**src/rtl/alarm_pkg.sv**
```systemverilog
// alarm_pkg: shared definitions for the alarm time entry block.
//   - state_e        : entry FSM state encoding
//   - *_MAX          : per-digit upper bounds for BCD wrap
//   - MASK_*         : blink_mask bit index of each digit
//   - wrap_step4     : wrap-around increment/decrement of a 4-bit BCD digit
package alarm_pkg;

  typedef enum logic [2:0] {
    StIdle,
    StEHr1,
    StEHr0,
    StEMin1,
    StEMin0
  } state_e;

  localparam logic [1:0] HR1_MAX       = 2'd2;
  localparam logic [3:0] HR0_MAX       = 4'd9;
  localparam logic [3:0] HR0_MAX_AT_20 = 4'd3;
  localparam logic [2:0] MIN1_MAX      = 3'd5;
  localparam logic [3:0] MIN0_MAX      = 4'd9;

  localparam int unsigned MASK_HR1  = 3;
  localparam int unsigned MASK_HR0  = 2;
  localparam int unsigned MASK_MIN1 = 1;
  localparam int unsigned MASK_MIN0 = 0;

  // Step a digit up or down inside 0..max, wrapping at both ends.
  function automatic logic [3:0] wrap_step4(input logic [3:0] val, input logic [3:0] max,
                                            input logic up);
    if (up) return (val >= max) ? 4'd0 : val + 4'd1;
    else    return (val == 4'd0) ? max : val - 4'd1;
  endfunction

endpackage

```
**src/rtl/btn_cond.sv**
```systemverilog
// btn_cond: conditions one raw push-button into a single-cycle press pulse.
//   clk     in  system clock
//   rst     in  asynchronous reset, active-high (button reads as released)
//   i_btn   in  raw asynchronous button, active-high
//   o_press out one-cycle pulse per accepted press
// Path: 2-flop synchronizer -> debounce counter -> rising-edge pulse.
module btn_cond #(
  parameter logic [19:0] DEB_CYCLES = 20'd1_000_000
) (
  input  logic clk,
  input  logic rst,
  input  logic i_btn,
  output logic o_press
);

  logic        r_sync1;
  logic        r_sync2;
  logic        r_stable;
  logic        r_press;
  logic [19:0] r_cnt;

  // r_cnt counts consecutive samples that disagree with the accepted level; any
  // agreeing sample restarts it, so bounce shorter than DEB_CYCLES is ignored.
  always_ff @(posedge clk or posedge rst) begin
    if (rst) begin
      r_sync1  <= 1'b0;
      r_sync2  <= 1'b0;
      r_stable <= 1'b0;
      r_press  <= 1'b0;
      r_cnt    <= '0;
    end else begin
      r_sync1 <= i_btn;
      r_sync2 <= r_sync1;
      r_press <= 1'b0;
      if (r_sync2 == r_stable) begin
        r_cnt <= '0;
      end else if (r_cnt >= DEB_CYCLES - 20'd1) begin
        r_stable <= r_sync2;
        r_cnt    <= '0;
        r_press  <= r_sync2;
      end else begin
        r_cnt <= r_cnt + 20'd1;
      end
    end
  end

  assign o_press = r_press;

endmodule

```
**src/rtl/alarm_time_entry.sv**
```systemverilog
// alarm_time_entry: push-button HH:MM alarm entry with atomic commit.
//   clk, rst                 clock, asynchronous active-high reset
//   btn_mode/inc/dec         raw asynchronous buttons, active-high
//   alarm_hr1..alarm_min0    committed alarm digits (BCD)
//   alarm_load               one-cycle strobe on commit
//   editing                  high while an edit state is active
//   edit_hr1..edit_min0      shadow digits being edited
//   blink_mask               bit3=hr1 .. bit0=min0, selected digit blinks
// Optional: define ALARM_EDIT_TIMEOUT_EN to abort an idle edit after TIMEOUT_CYCLES.
module alarm_time_entry
  import alarm_pkg::*;
#(
  parameter logic [19:0] DEB_CYCLES     = 20'd1_000_000,
  parameter logic [24:0] BLINK_CYCLES   = 25'd12_500_000,
  parameter logic [27:0] TIMEOUT_CYCLES = 28'd250_000_000
) (
  input  logic       clk,
  input  logic       rst,
  input  logic       btn_mode,
  input  logic       btn_inc,
  input  logic       btn_dec,
  output logic [1:0] alarm_hr1,
  output logic [3:0] alarm_hr0,
  output logic [2:0] alarm_min1,
  output logic [3:0] alarm_min0,
  output logic       alarm_load,
  output logic       editing,
  output logic [1:0] edit_hr1,
  output logic [3:0] edit_hr0,
  output logic [2:0] edit_min1,
  output logic [3:0] edit_min0,
  output logic [3:0] blink_mask
);

  logic w_p_mode, w_p_inc, w_p_dec;

  btn_cond #(.DEB_CYCLES(DEB_CYCLES)) u_mode (.clk(clk), .rst(rst), .i_btn(btn_mode), .o_press(w_p_mode));
  btn_cond #(.DEB_CYCLES(DEB_CYCLES)) u_inc  (.clk(clk), .rst(rst), .i_btn(btn_inc),  .o_press(w_p_inc));
  btn_cond #(.DEB_CYCLES(DEB_CYCLES)) u_dec  (.clk(clk), .rst(rst), .i_btn(btn_dec),  .o_press(w_p_dec));

  state_e     r_state, w_state_next;
  logic [1:0] r_alarm_hr1, r_sh_hr1, w_sh_hr1;
  logic [3:0] r_alarm_hr0, r_sh_hr0, w_sh_hr0;
  logic [2:0] r_alarm_min1, r_sh_min1, w_sh_min1;
  logic [3:0] r_alarm_min0, r_sh_min0, w_sh_min0;
  logic       r_load, w_commit, w_inc, w_dec, w_timeout;
  logic [3:0] w_hr0_max;
  logic [24:0] r_blink_cnt;
  logic        r_phase;

`ifdef ALARM_EDIT_TIMEOUT_EN
  logic [27:0] r_to_cnt;
  logic        w_any_press;

  assign w_any_press = w_p_mode | w_p_inc | w_p_dec;
  assign w_timeout   = (r_state != StIdle) && !w_any_press &&
                       (r_to_cnt >= TIMEOUT_CYCLES - 28'd1);

  always_ff @(posedge clk or posedge rst) begin
    if (rst) begin
      r_to_cnt <= '0;
    end else if (r_state == StIdle || w_any_press || w_timeout) begin
      r_to_cnt <= '0;
    end else begin
      r_to_cnt <= r_to_cnt + 28'd1;
    end
  end
`else
  logic w_unused_timeout;
  assign w_unused_timeout = ^TIMEOUT_CYCLES;
  assign w_timeout        = 1'b0;
`endif

  // Mode wins over inc/dec; simultaneous inc+dec cancel each other.
  assign w_inc = w_p_inc & ~w_p_dec & ~w_p_mode;
  assign w_dec = w_p_dec & ~w_p_inc & ~w_p_mode;

  always_comb begin
    w_state_next = r_state;
    w_sh_hr1     = r_sh_hr1;
    w_sh_hr0     = r_sh_hr0;
    w_sh_min1    = r_sh_min1;
    w_sh_min0    = r_sh_min0;
    w_commit     = 1'b0;
    w_hr0_max    = (r_sh_hr1 == HR1_MAX) ? HR0_MAX_AT_20 : HR0_MAX;
    unique case (r_state)
      StIdle: begin
        if (w_p_mode) begin
          w_state_next = StEHr1;
          w_sh_hr1     = r_alarm_hr1;
          w_sh_hr0     = r_alarm_hr0;
          w_sh_min1    = r_alarm_min1;
          w_sh_min0    = r_alarm_min0;
        end
      end
      StEHr1: begin
        if (w_p_mode)   w_state_next = StEHr0;
        else if (w_inc) w_sh_hr1 = (r_sh_hr1 == HR1_MAX) ? 2'd0 : r_sh_hr1 + 2'd1;
        else if (w_dec) w_sh_hr1 = (r_sh_hr1 == 2'd0) ? HR1_MAX : r_sh_hr1 - 2'd1;
      end
      StEHr0: begin
        if (w_p_mode)            w_state_next = StEMin1;
        else if (w_inc || w_dec) w_sh_hr0 = wrap_step4(r_sh_hr0, w_hr0_max, w_inc);
      end
      StEMin1: begin
        if (w_p_mode)   w_state_next = StEMin0;
        else if (w_inc) w_sh_min1 = (r_sh_min1 >= MIN1_MAX) ? 3'd0 : r_sh_min1 + 3'd1;
        else if (w_dec) w_sh_min1 = (r_sh_min1 == 3'd0) ? MIN1_MAX : r_sh_min1 - 3'd1;
      end
      StEMin0: begin
        if (w_p_mode) begin
          w_state_next = StIdle;
          w_commit     = 1'b1;
        end else if (w_inc || w_dec) begin
          w_sh_min0 = wrap_step4(r_sh_min0, MIN0_MAX, w_inc);
        end
      end
      default: w_state_next = StIdle;
    endcase
    // Keep the shadow a legal time when hr1 becomes 2.
    if (w_sh_hr1 == HR1_MAX && w_sh_hr0 > HR0_MAX_AT_20) w_sh_hr0 = HR0_MAX_AT_20;
    if (w_timeout) begin
      w_state_next = StIdle;
      w_sh_hr1     = r_alarm_hr1;
      w_sh_hr0     = r_alarm_hr0;
      w_sh_min1    = r_alarm_min1;
      w_sh_min0    = r_alarm_min0;
    end
  end

  always_ff @(posedge clk or posedge rst) begin
    if (rst) begin
      r_state      <= StIdle;
      r_alarm_hr1  <= '0;
      r_alarm_hr0  <= '0;
      r_alarm_min1 <= '0;
      r_alarm_min0 <= '0;
      r_sh_hr1     <= '0;
      r_sh_hr0     <= '0;
      r_sh_min1    <= '0;
      r_sh_min0    <= '0;
      r_load       <= 1'b0;
    end else begin
      r_state   <= w_state_next;
      r_sh_hr1  <= w_sh_hr1;
      r_sh_hr0  <= w_sh_hr0;
      r_sh_min1 <= w_sh_min1;
      r_sh_min0 <= w_sh_min0;
      r_load    <= w_commit;
      if (w_commit) begin
        r_alarm_hr1  <= r_sh_hr1;
        r_alarm_hr0  <= r_sh_hr0;
        r_alarm_min1 <= r_sh_min1;
        r_alarm_min0 <= r_sh_min0;
      end
    end
  end

  // Blink phase restarts high whenever the state changes.
  always_ff @(posedge clk or posedge rst) begin
    if (rst) begin
      r_blink_cnt <= '0;
      r_phase     <= 1'b1;
    end else if (w_state_next != r_state) begin
      r_blink_cnt <= '0;
      r_phase     <= 1'b1;
    end else if (r_state != StIdle) begin
      if (r_blink_cnt >= BLINK_CYCLES - 25'd1) begin
        r_blink_cnt <= '0;
        r_phase     <= ~r_phase;
      end else begin
        r_blink_cnt <= r_blink_cnt + 25'd1;
      end
    end
  end

  always_comb begin
    blink_mask = 4'b0000;
    unique case (r_state)
      StEHr1:  blink_mask[MASK_HR1]  = r_phase;
      StEHr0:  blink_mask[MASK_HR0]  = r_phase;
      StEMin1: blink_mask[MASK_MIN1] = r_phase;
      StEMin0: blink_mask[MASK_MIN0] = r_phase;
      default: blink_mask = 4'b0000;
    endcase
  end

  assign alarm_hr1  = r_alarm_hr1;
  assign alarm_hr0  = r_alarm_hr0;
  assign alarm_min1 = r_alarm_min1;
  assign alarm_min0 = r_alarm_min0;
  assign alarm_load = r_load;
  assign editing    = (r_state != StIdle);
  assign edit_hr1   = r_sh_hr1;
  assign edit_hr0   = r_sh_hr0;
  assign edit_min1  = r_sh_min1;
  assign edit_min0  = r_sh_min0;

endmodule

```
**config.mk**
```make
export PLATFORM = ihp-sg13g2
export DESIGN_NAME = alarm_time_entry
export DESIGN_NICKNAME = d
export VERILOG_FILES = /design/src/rtl/alarm_pkg.sv /design/src/rtl/btn_cond.sv /design/src/rtl/alarm_time_entry.sv
export SDC_FILE = /design/constraint.sdc
export NUM_CORES = 1
export LEC_CHECK = 0
export BUFFER_PORTS_ARGS = -buffer_cell sg13g2_buf_1
export CELL_PAD_IN_SITES_DETAIL_PLACEMENT = 1
export CELL_PAD_IN_SITES_GLOBAL_PLACEMENT = 1
export CORE_ASPECT_RATIO = 0.6
export CORE_MARGIN = 22
export CORE_UTILIZATION = 50
export CTS_CLUSTER_SIZE = 6
export DETAILED_ROUTE_END_ITERATION = 6
export GPL_ROUTABILITY_DRIVEN = 0
export PLACE_DENSITY = 0.82
export RECOVER_POWER = 25
export SYNTH_ARGS = -nofsm -noshare
export SYNTH_HDL_FRONTEND = slang
export SYNTH_SLANG_ARGS = --single-unit
```
**constraint.sdc**
```tcl
create_clock -name clk -period 7.2 [get_ports clk]
set_clock_uncertainty 0.05 [all_clocks]
set_input_delay 2.16 -clock clk [delete_from_list [all_inputs] [get_ports clk]]
set_output_delay 2.16 -clock clk [all_outputs]
set_load 0.005 [all_outputs]
```
-- Word-level counts from Yosys, hierarchy flattened
Index checks and enable logic that the tools add are counted.
- bits in registers: 128
- input port bits: 5
- output and inout port bits: 32
- logic and storage cells: 151
- add/subtract/negate cells: 12
- $lt $le $gt $ge: 8
- eq/ne operators: 15
- muxes and demuxes: 60
- bitwise operators: 11
- reductions and logical operators: 18
- operators with widths (operator ; count):
    20-bit 2-to-1 mux ; 6
    25-bit 2-to-1 mux ; 3
    20-bit by 1-bit adder with 20-bit output, second input constant ; 3
    20-bit >= comparator, second input constant ; 3
    4-bit 2-to-1 mux ; 14
    3-bit 2-to-1 mux ; 11
    25-bit by 1-bit adder with 25-bit output, second input constant ; 1
    25-bit by 24-bit >= comparator with 1-bit output, second input constant ; 1
    4-bit case mux with 2 select lines ; 2
    1-bit 2-to-1 mux ; 15
    3-bit case mux with 5 select lines ; 1
    2-bit 2-to-1 mux ; 6
    4-bit by 1-bit adder with 4-bit output, second input constant ; 2
    4-bit zero test ; 2
    2-bit AND reduction ; 4
    4-bit AND reduction ; 2
    2-bit nonzero test ; 4
    4-bit by 1-bit subtractor with 4-bit output, second input constant ; 2
    1-bit NOT ; 7
    3-bit by 2-bit == test with 1-bit output, second input constant ; 2
    3-bit zero test ; 2
    2-bit != test, second input constant ; 3
    3-bit case mux with 2 select lines ; 1
    1-bit bitwise AND ; 4
    20 further kinds ; 23

-- Depth between registers and ports, before layout
Gate-level depths: netlist of run 1.
- depth after elaboration: 11
- depth in mapped cells: 9
- mapped depth without buffers: 6

-- Cells and area by module
A second synthesis of run 1 with hierarchy kept.
- cells, all modules: 713
- area total of the unflattened synthesis: 12305.0 um^2
- modules (own cells, without submodules) (module ; instances ; cells an instance ; area an instance (um^2) ; seq. area each (um^2)):
    btn_cond ; 3 ; 111 ; 2155.5 ; 1175.7
    alarm_time_entry ; 1 ; 380 ; 5838.6 ; 2694.4

-- Least setup slack after synthesis of run 1
No wires, ideal clock.
- kind: register -> output
- from: register r_state[0]
- to: output blink_mask[1]
- arrival time: 676 ps
- data required time: 4990 ps
- slack: 4314 ps
- stages on the path, launching flop included: 6
- path buffers: 3
- path through: dfrbpq_1 > buf_8 > buf_1 > nand3b_1 > buf_1 > nor2_1
- longest elaborated chain between the ends: 2
- RTL lines (what ; line ; text):
    start, declared ; alarm_time_entry.sv:41 ; state_e r_state, w_state_next;
    start signal, assigned ; alarm_time_entry.sv:133 ; r_state <= StIdle;
    start signal, assigned ; alarm_time_entry.sv:144 ; r_state <= w_state_next;
    3-bit by 2-bit == test with 1-bit output ; alarm_time_entry.sv:179 ; unique case (r_state)
    1-bit 2-to-1 mux ; alarm_time_entry.sv:179 ;
    end, declared ; alarm_time_entry.sv:32 ; output logic [3:0] blink_mask
No other way between the ends.

-- Worst setup path after layout of run 1
- from: register r_state[0]
- to: output blink_mask[2]
Same word-level chain as after synthesis.

==> results of run 1 <==
## logic make-up (layout without fill, tap and decap cells)
| kind of cell | Yosys count | count (layout) | share of synthesized area |
|---|---|---|---|
| flip-flops | 127 | 127 | 0.510 |
| AO/OA/AOI/OAI | 98 | 98 | 0.0794 |
| multiplexers | 18 | 18 | 0.0268 |
| buffers and inverters | 85 | 165 | 0.0526 |
| XOR/XNOR | 78 | 78 | 0.0928 |
| AND/OR/NAND/NOR | 327 | 327 | 0.239 |
## cells in the mapped netlist, drive strengths merged
master and number:
mux2 18, nand3 36, inv 31, a21o 9, nor3 43, and3 5
dfrbpq 127, nand2 59, a21oi 31, nand3b 6, xnor2 36, nor4 14
buf 54, a221oi 6, and4 8, a22oi 8, nor2 87, or2 8
and2 23, nand4 20, o21ai 44, nor2b 6, or4 2, xor2 42
or3 7, nand2b 3
## per-layer routing
metal / up-vias / routed length, µm / track usage
Metal3: 102 / 9940 / 0.118
Metal1: 2748 / - / -
Metal5: - / 7 / 0
Metal2: 2580 / 12900 / 0.210
Metal4: 2 / 478 / 0.000558
## flip-flops by register name (all words and copies together) (netlist names), 2 cells and up
| register | cells |
|---|---|
| alarm_min1 | 3 |
| u_mode.r_cnt | 20 |
| r_state | 3 |
| alarm_hr1 | 2 |
| r_blink_cnt | 24 |
| alarm_min0 | 4 |
| edit_min0 | 4 |
| edit_hr1 | 2 |
| edit_min1 | 3 |
| alarm_hr0 | 4 |
| u_inc.r_cnt | 20 |
| u_dec.r_cnt | 20 |
| edit_hr0 | 4 |
## worst max-delay path, cell delays in order, from the launching register on
cell and delay [ns]:
sg13g2_dfrbpq_1 0.19, sg13g2_buf_1 0.13, sg13g2_buf_1 0.17, sg13g2_or2_1 0.19
sg13g2_nor3_1 0.13, sg13g2_buf_1 0.11
## cells in the final DEF (no fill, tap or decap), types with 18 or more instances in the layout
cell,n
sg13g2_xnor2_1,36
sg13g2_xor2_1,42
sg13g2_nor3_1,43
sg13g2_o21ai_1,44
sg13g2_nand4_1,20
sg13g2_nor2_1,86
sg13g2_nand2_1,59
sg13g2_nand3_1,36
sg13g2_buf_1,84
sg13g2_mux2_1,18
sg13g2_and2_1,23
sg13g2_a21oi_1,31
sg13g2_buf_8,33
sg13g2_dfrbpq_1,127
sg13g2_inv_1,32
## through the flow
| step | setup WS [ns] | area [µm²] | utilization | cells |
|---|---|---|---|---|
| after floorplan | 2.61 | 12200 | - | 733 |
| after global placement | 3.73 | 12300 | 0.522 | 763 |
| after detailed placement | 3.69 | 12300 | 0.522 | 763 |
| after CTS | 3.71 | 13800 | 0.586 | 813 |
| after global routing | 3.61 | 13800 | 0.585 | 813 |
| final | 3.71 | 13800 | 0.585 | 813 |
## path summary, 6_finish.rpt
kind | from | endpoint | slack (ns) | cells after the start
max in group asynchronous | rst | r_blink_cnt[8] | 4.05 | 6
setup reg to reg | r_state[2] | r_blink_cnt[22] | 5.14 | 7
setup / recovery | r_state[0] | blink_mask[2] | 3.71 | 5
min in group asynchronous | rst | u_inc.r_cnt[4] | 2.02 | 2
hold / removal | u_inc.r_sync1 | u_inc.r_sync2 | 0.14 | 0
hold reg to reg | u_inc.r_sync1 | u_inc.r_sync2 | 0.14 | 0
## area by class of cell
type	instances	area, µm²
repair buffers	84	610
flip-flops and latches	127	6220
clock buffers	49	1500
multi-input cells	521	5310
clock inverters	1	5.44
fillers	1480	9800
inverters	31	169
## power by group
part,total [mW],switching (mW),internal (mW)
logic,0.0193,0.0143,0.00489
clock network,0.920,0.262,0.657
registers,0.964,0.00335,0.961
total,1.90,0.280,1.62
==> flow_summary.yaml, run 1 <==
detailed_routing:
  first_iter_violations: 333
  route.final.wire_length_um: 23300
  detail_route.first_pass.iterations: 4
  routedWlPerCell_um: 28.7
  detail_route.vias_per_cell: 6.68
  drc: 0
  detail-route-antenna-nets: 0
  vias: 5432
yosys:
  synthDominantCellAreaShare: 0.510
  yosys_warnings: 1
  synthesis.instances: 733
  yosysSeqAreaShare: 0.510
  cell_taking_the_most_area_after_synthesis: "sg13g2_dfrbpq_1"
  post_synth_instance_area_mm2: 0.0122
  ys_types: 32
  ys_ff_latch: 127
  synthesis.nets: 738
  syn_avg_cell_area_um2: 16.6
  synth_top_cells_by_area: "sg13g2_dfrbpq_1 (51%), sg13g2_nor2_1 (5.1%), sg13g2_xor2_1 (5.0%)"
run_status:
  failed_checks: "max-fanout violations"
  outcome: "complete, but fails checks"
timing:
  period_minus_slack_ns: 3.49
  final_worst_path_cycle_share: 0.485
  rsz0062_at_grt: "false"
  worst_slew_pin_slew_ns: 0.636
  setup_tns_ns: 0
  report.final.hold_viol_count: 0
  fanout_violations: 1
  fin_worst_hold_slack_ns: 0.141
  setup_viol: 0
  slew-limit-headroom: 0.746
  final_max_slew_violation_count: 0
  clock.fmax_mhz: 286
placed_design:
  placement.io_buffers: 36
  dp.final_hpwl_um: 17000
floorplanning:
  dieHeight_um: 165
  start_util: 0.517
  tapcell.inserted: 0
  die-area_mm2: 0.0405
  io_pins: 37
  placement_rows: 31
  coreArea_mm2: 0.0236
  chipWidth_um: 246
setup_path:
  cp-start-kind: "flip-flop"
  cp_data_required_time_ns: 4.99
  timing_worst_setup_path_type: "flip-flop to primary output"
  cp_max_fo: 8
  setup.worst_path.end_class: "primary output"
  worst-endpoint-arrival_ns: 1.28
clocking:
  post_cts_resize_count: 0
  worstSkewPairLatency_ns: 0.37
  ctsHtreeMaxLevel: 5
  clk_root_buffer_cell: "sg13g2_buf_8"
  tritoncts: "built"
  cts.path.max_buffers: 3
  hold_buffers_post_cts: 0
  cts_made_buffers: 49
  clk_transition_reported_paths_ns: 0.02
  cts_setup_buffers: 0
  cts_num_sinks: 127
global_route:
  grt_pass1_wl_um: 38300
  globalRouteOverflowTotal: 0
  grt_antenna_before_repair: 0
  grt_start_max_net_pins: 17
  global_routing_usage_summed_across_all_routing_layers: 0.0791
  number_of_global_route_vias_before_repair: 5840
layout:
  diodes: 0
  final_net_count: 819
  area.growth.synth_to_final_pct: 13.3
  drive_above_1_share: 0.0615
pwr:
  pwr_density_cell_mw_per_mm2: 138
  p_total_mw: 1.90
  ir_drop_v: 0.00125
  cellLeakagePower_nw: 617
hold_path:
  holdCritPathClass: "flip-flop to flip-flop"
job:
  drv_cap: 0
(Power assumes the default switching activity.)
==> run 2: changes to the inputs <==
- ABC_AREA: default -> 1
- CORE_UTILIZATION: 50 -> 43
- PLACE_DENSITY: 0.82 -> 0.76
- clock period: 7.2 -> 3.1 ns (I/O delays scaled with it)
==> flow_summary.yaml, run 2 <==
run_status:
  outcome: "complete, but fails checks"
  failed_checks: "max-fanout violations"
clocking:
  worstSkewPairLatency_ns: 0.37
  ctsHtreeMaxLevel: 5
  post_cts_resize_count: 0
  clk_transition_reported_paths_ns: 0.02
  cts.path.max_buffers: 3
  clk_root_buffer_cell: "sg13g2_buf_8"
  cts_setup_buffers: 0
  cts_made_buffers: 49
  tritoncts: "built"
  hold_buffers_post_cts: 0
  cts_num_sinks: 127
yosys:
  commonest_cells_in_the_synthesized_netlist: "sg13g2_inv_1 (131), sg13g2_dfrbpq_1 (127), sg13g2_nor2_1 (119)"
  yosysSeqAreaShare: 0.544
  cell_taking_the_most_area_after_synthesis: "sg13g2_dfrbpq_1"
  ys_ff_latch: 127
  synth_most_common_cell: "sg13g2_inv_1"
  synthDominantCellAreaShare: 0.544
  ys_types: 30
  synthesis.instances: 754
  yosys_warnings: 1
  post_synth_instance_area_mm2: 0.0114
  synth_top_cells_by_area: "sg13g2_dfrbpq_1 (54%), sg13g2_nor2_1 (7.6%), sg13g2_inv_1 (6.2%)"
  ys.flop_type: "sg13g2_dfrbpq_1"
  synthesis.nets: 759
  syn_avg_cell_area_um2: 15.2
detailed_routing:
  detailroute.wirelength.metal3_um: 10300
  route.final.wire_length_um: 21800
  detail-route-antenna-nets: 0
  routedWlPerCell_um: 25.3
  first_iter_violations: 207
  metal2_length_um: 11400
  vias: 5288
  drc: 0
  detail_route.first_pass.iterations: 4
  routed-wl-metal4_um: 191
  detail_route.vias_per_cell: 6.14
floorplanning:
  io_pins: 37
  start_util: 0.436
  placement_rows: 33
  tapcell.inserted: 0
  chipWidth_um: 254
  dieHeight_um: 170
  coreArea_mm2: 0.0262
  die-area_mm2: 0.0433
layout:
  final_net_count: 867
  largest_reg_flops: 24
  area.growth.synth_to_final_pct: 16.6
  commonest_non_fill_non_tap_cell_in_the_layout: "sg13g2_inv_1"
  multiInputGateArea_mm2: 0.00438
  filler_cell_count: 1772
  sequential_cell_area_mm2: 0.00622
  drive_above_1_share: 0.0894
  mostFrequentLayoutCells: "sg13g2_inv_1 (133), sg13g2_dfrbpq_1 (127), sg13g2_nor2_1 (119)"
  largest-register: "r_blink_cnt"
  diodes: 0
global_route:
  grt_pass1_wl_um: 35900
  globalRouteOverflowTotal: 0
  number_of_global_route_vias_before_repair: 5721
  grt_antenna_before_repair: 0
  global_routing_usage_summed_across_all_routing_layers: 0.0690
  grt_start_max_net_pins: 17
timing:
  final_max_slew_violation_count: 0
  fin_worst_hold_slack_ns: 0.150
  slew-limit-headroom: 0.854
  clock.fmax_mhz: 434
  worst_slew_pin_slew_ns: 0.367
  final_worst_path_cycle_share: 0.743
  period_minus_slack_ns: 2.30
  setup_viol: 0
  setup_tns_ns: 0
  report.final.hold_viol_count: 0
  fanout_violations: 1
  rsz0062_at_grt: "false"
setup_path:
  buf_inv_stages_crit_path: 3
  cp-startpoint: "r_state[1]"
  worst-endpoint-arrival_ns: 1.32
  setup.worst_path.end_class: "primary output"
  timing_worst_setup_path_type: "flip-flop to primary output"
  cp_cell_sequence: "inv_1, nor3_1, inv_1, nor2_1, buf_1"
  delay_of_the_slowest_critical_path_stage_ns: 0.31
  cp_max_fo: 6
  cp_data_required_time_ns: 2.12
  regToRegStartpoint: "u_dec.r_cnt[0]"
  cp_top_family: "simple AND/OR/NAND/NOR gates"
  cp-start-kind: "flip-flop"
  critical-path-top-cell-by-count: "sg13g2_inv_1"
  worst_path_cell_with_the_longest_stage_delay: "sg13g2_nor3_1"
placed_design:
  placement.io_buffers: 36
  dp.final_hpwl_um: 16600
hold_path:
  holdCritPathClass: "flip-flop to flip-flop"
  hp-start: "u_inc.r_sync1"
pwr:
  cellLeakagePower_nw: 796
  ir_drop_v: 0.00452
  pwr_density_cell_mw_per_mm2: 332
job:
  drv_cap: 0
-- run 2: changes by cell type after synthesis, moves of 14 or more --
cell	delta
sg13g2_and2_1	-19
sg13g2_buf_1	-30
sg13g2_inv_1	+100
sg13g2_mux2_1	-15
sg13g2_nand2_1	+25
sg13g2_nand3_1	-20
sg13g2_nor2_1	+33
sg13g2_nor3_1	+31
sg13g2_nor3_2	+17
sg13g2_o21ai_1	-14
sg13g2_xnor2_1	-31
sg13g2_xor2_1	-40
-- run 2: path summary, 6_finish.rpt --
path	to	slack, ns	cells after the start
setup / recovery	blink_mask[1]	0.80	5
hold / removal	u_inc.r_sync2	0.15	0
setup reg to reg	u_dec.r_cnt[17]	1.21	10
hold reg to reg	u_inc.r_sync2	0.15	0
max in group asynchronous	u_mode.r_cnt[11]	1.46	5
min in group asynchronous	r_state[2]	0.92	3
-- run 2: metal layers --
layer   up-vias  global-route usage  share of wire
Metal5        -                   0        0.00023
Metal4        2            0.000413         0.0088
Metal3       48               0.117           0.47
Metal2     2457               0.164           0.52
Metal1     2781                   -              -
-- run 2: per-stage QoR --
stage          power, mW  setup slack [ns]  cell area (µm²)  utilization  instances
2_1_floorplan       2.28             0.800            11400            -        754
3_3_place_gp        2.30              1.19            11800        0.451        811
3_5_place_dp        2.30              1.15            11800        0.451        811
4_1_cts             4.45             0.752            13300        0.509        861
5_1_grt             4.55             0.631            13300        0.508        861
6_report            4.42             0.797            13300        0.508        861
-- run 2: cell type report --
type	instances	area share
clock inverter	1	0.000408
sequential	127	0.467
multi-input combinational	483	0.329
timing repair buffer	69	0.0376
clock buffer	49	0.113
inverter	132	0.0539
-- run 2: kinds of logic after synthesis --
logic type,after synthesis,share of synthesized area
and+or+nand+nor,384,0.295
buffers and inverters,144,0.0724
DFF,127,0.544
AOI/OAI and AO/OA,89,0.0746
xor gates and xnor gates,7,0.00889
muxes,3,0.00476
-- run 2: power breakdown --
group	internal (mW)	switching, mW	total [mW]
logic	0.0105	0.0362	0.0468
registers	2.23	0.00584	2.24
clock network	1.53	0.613	2.14
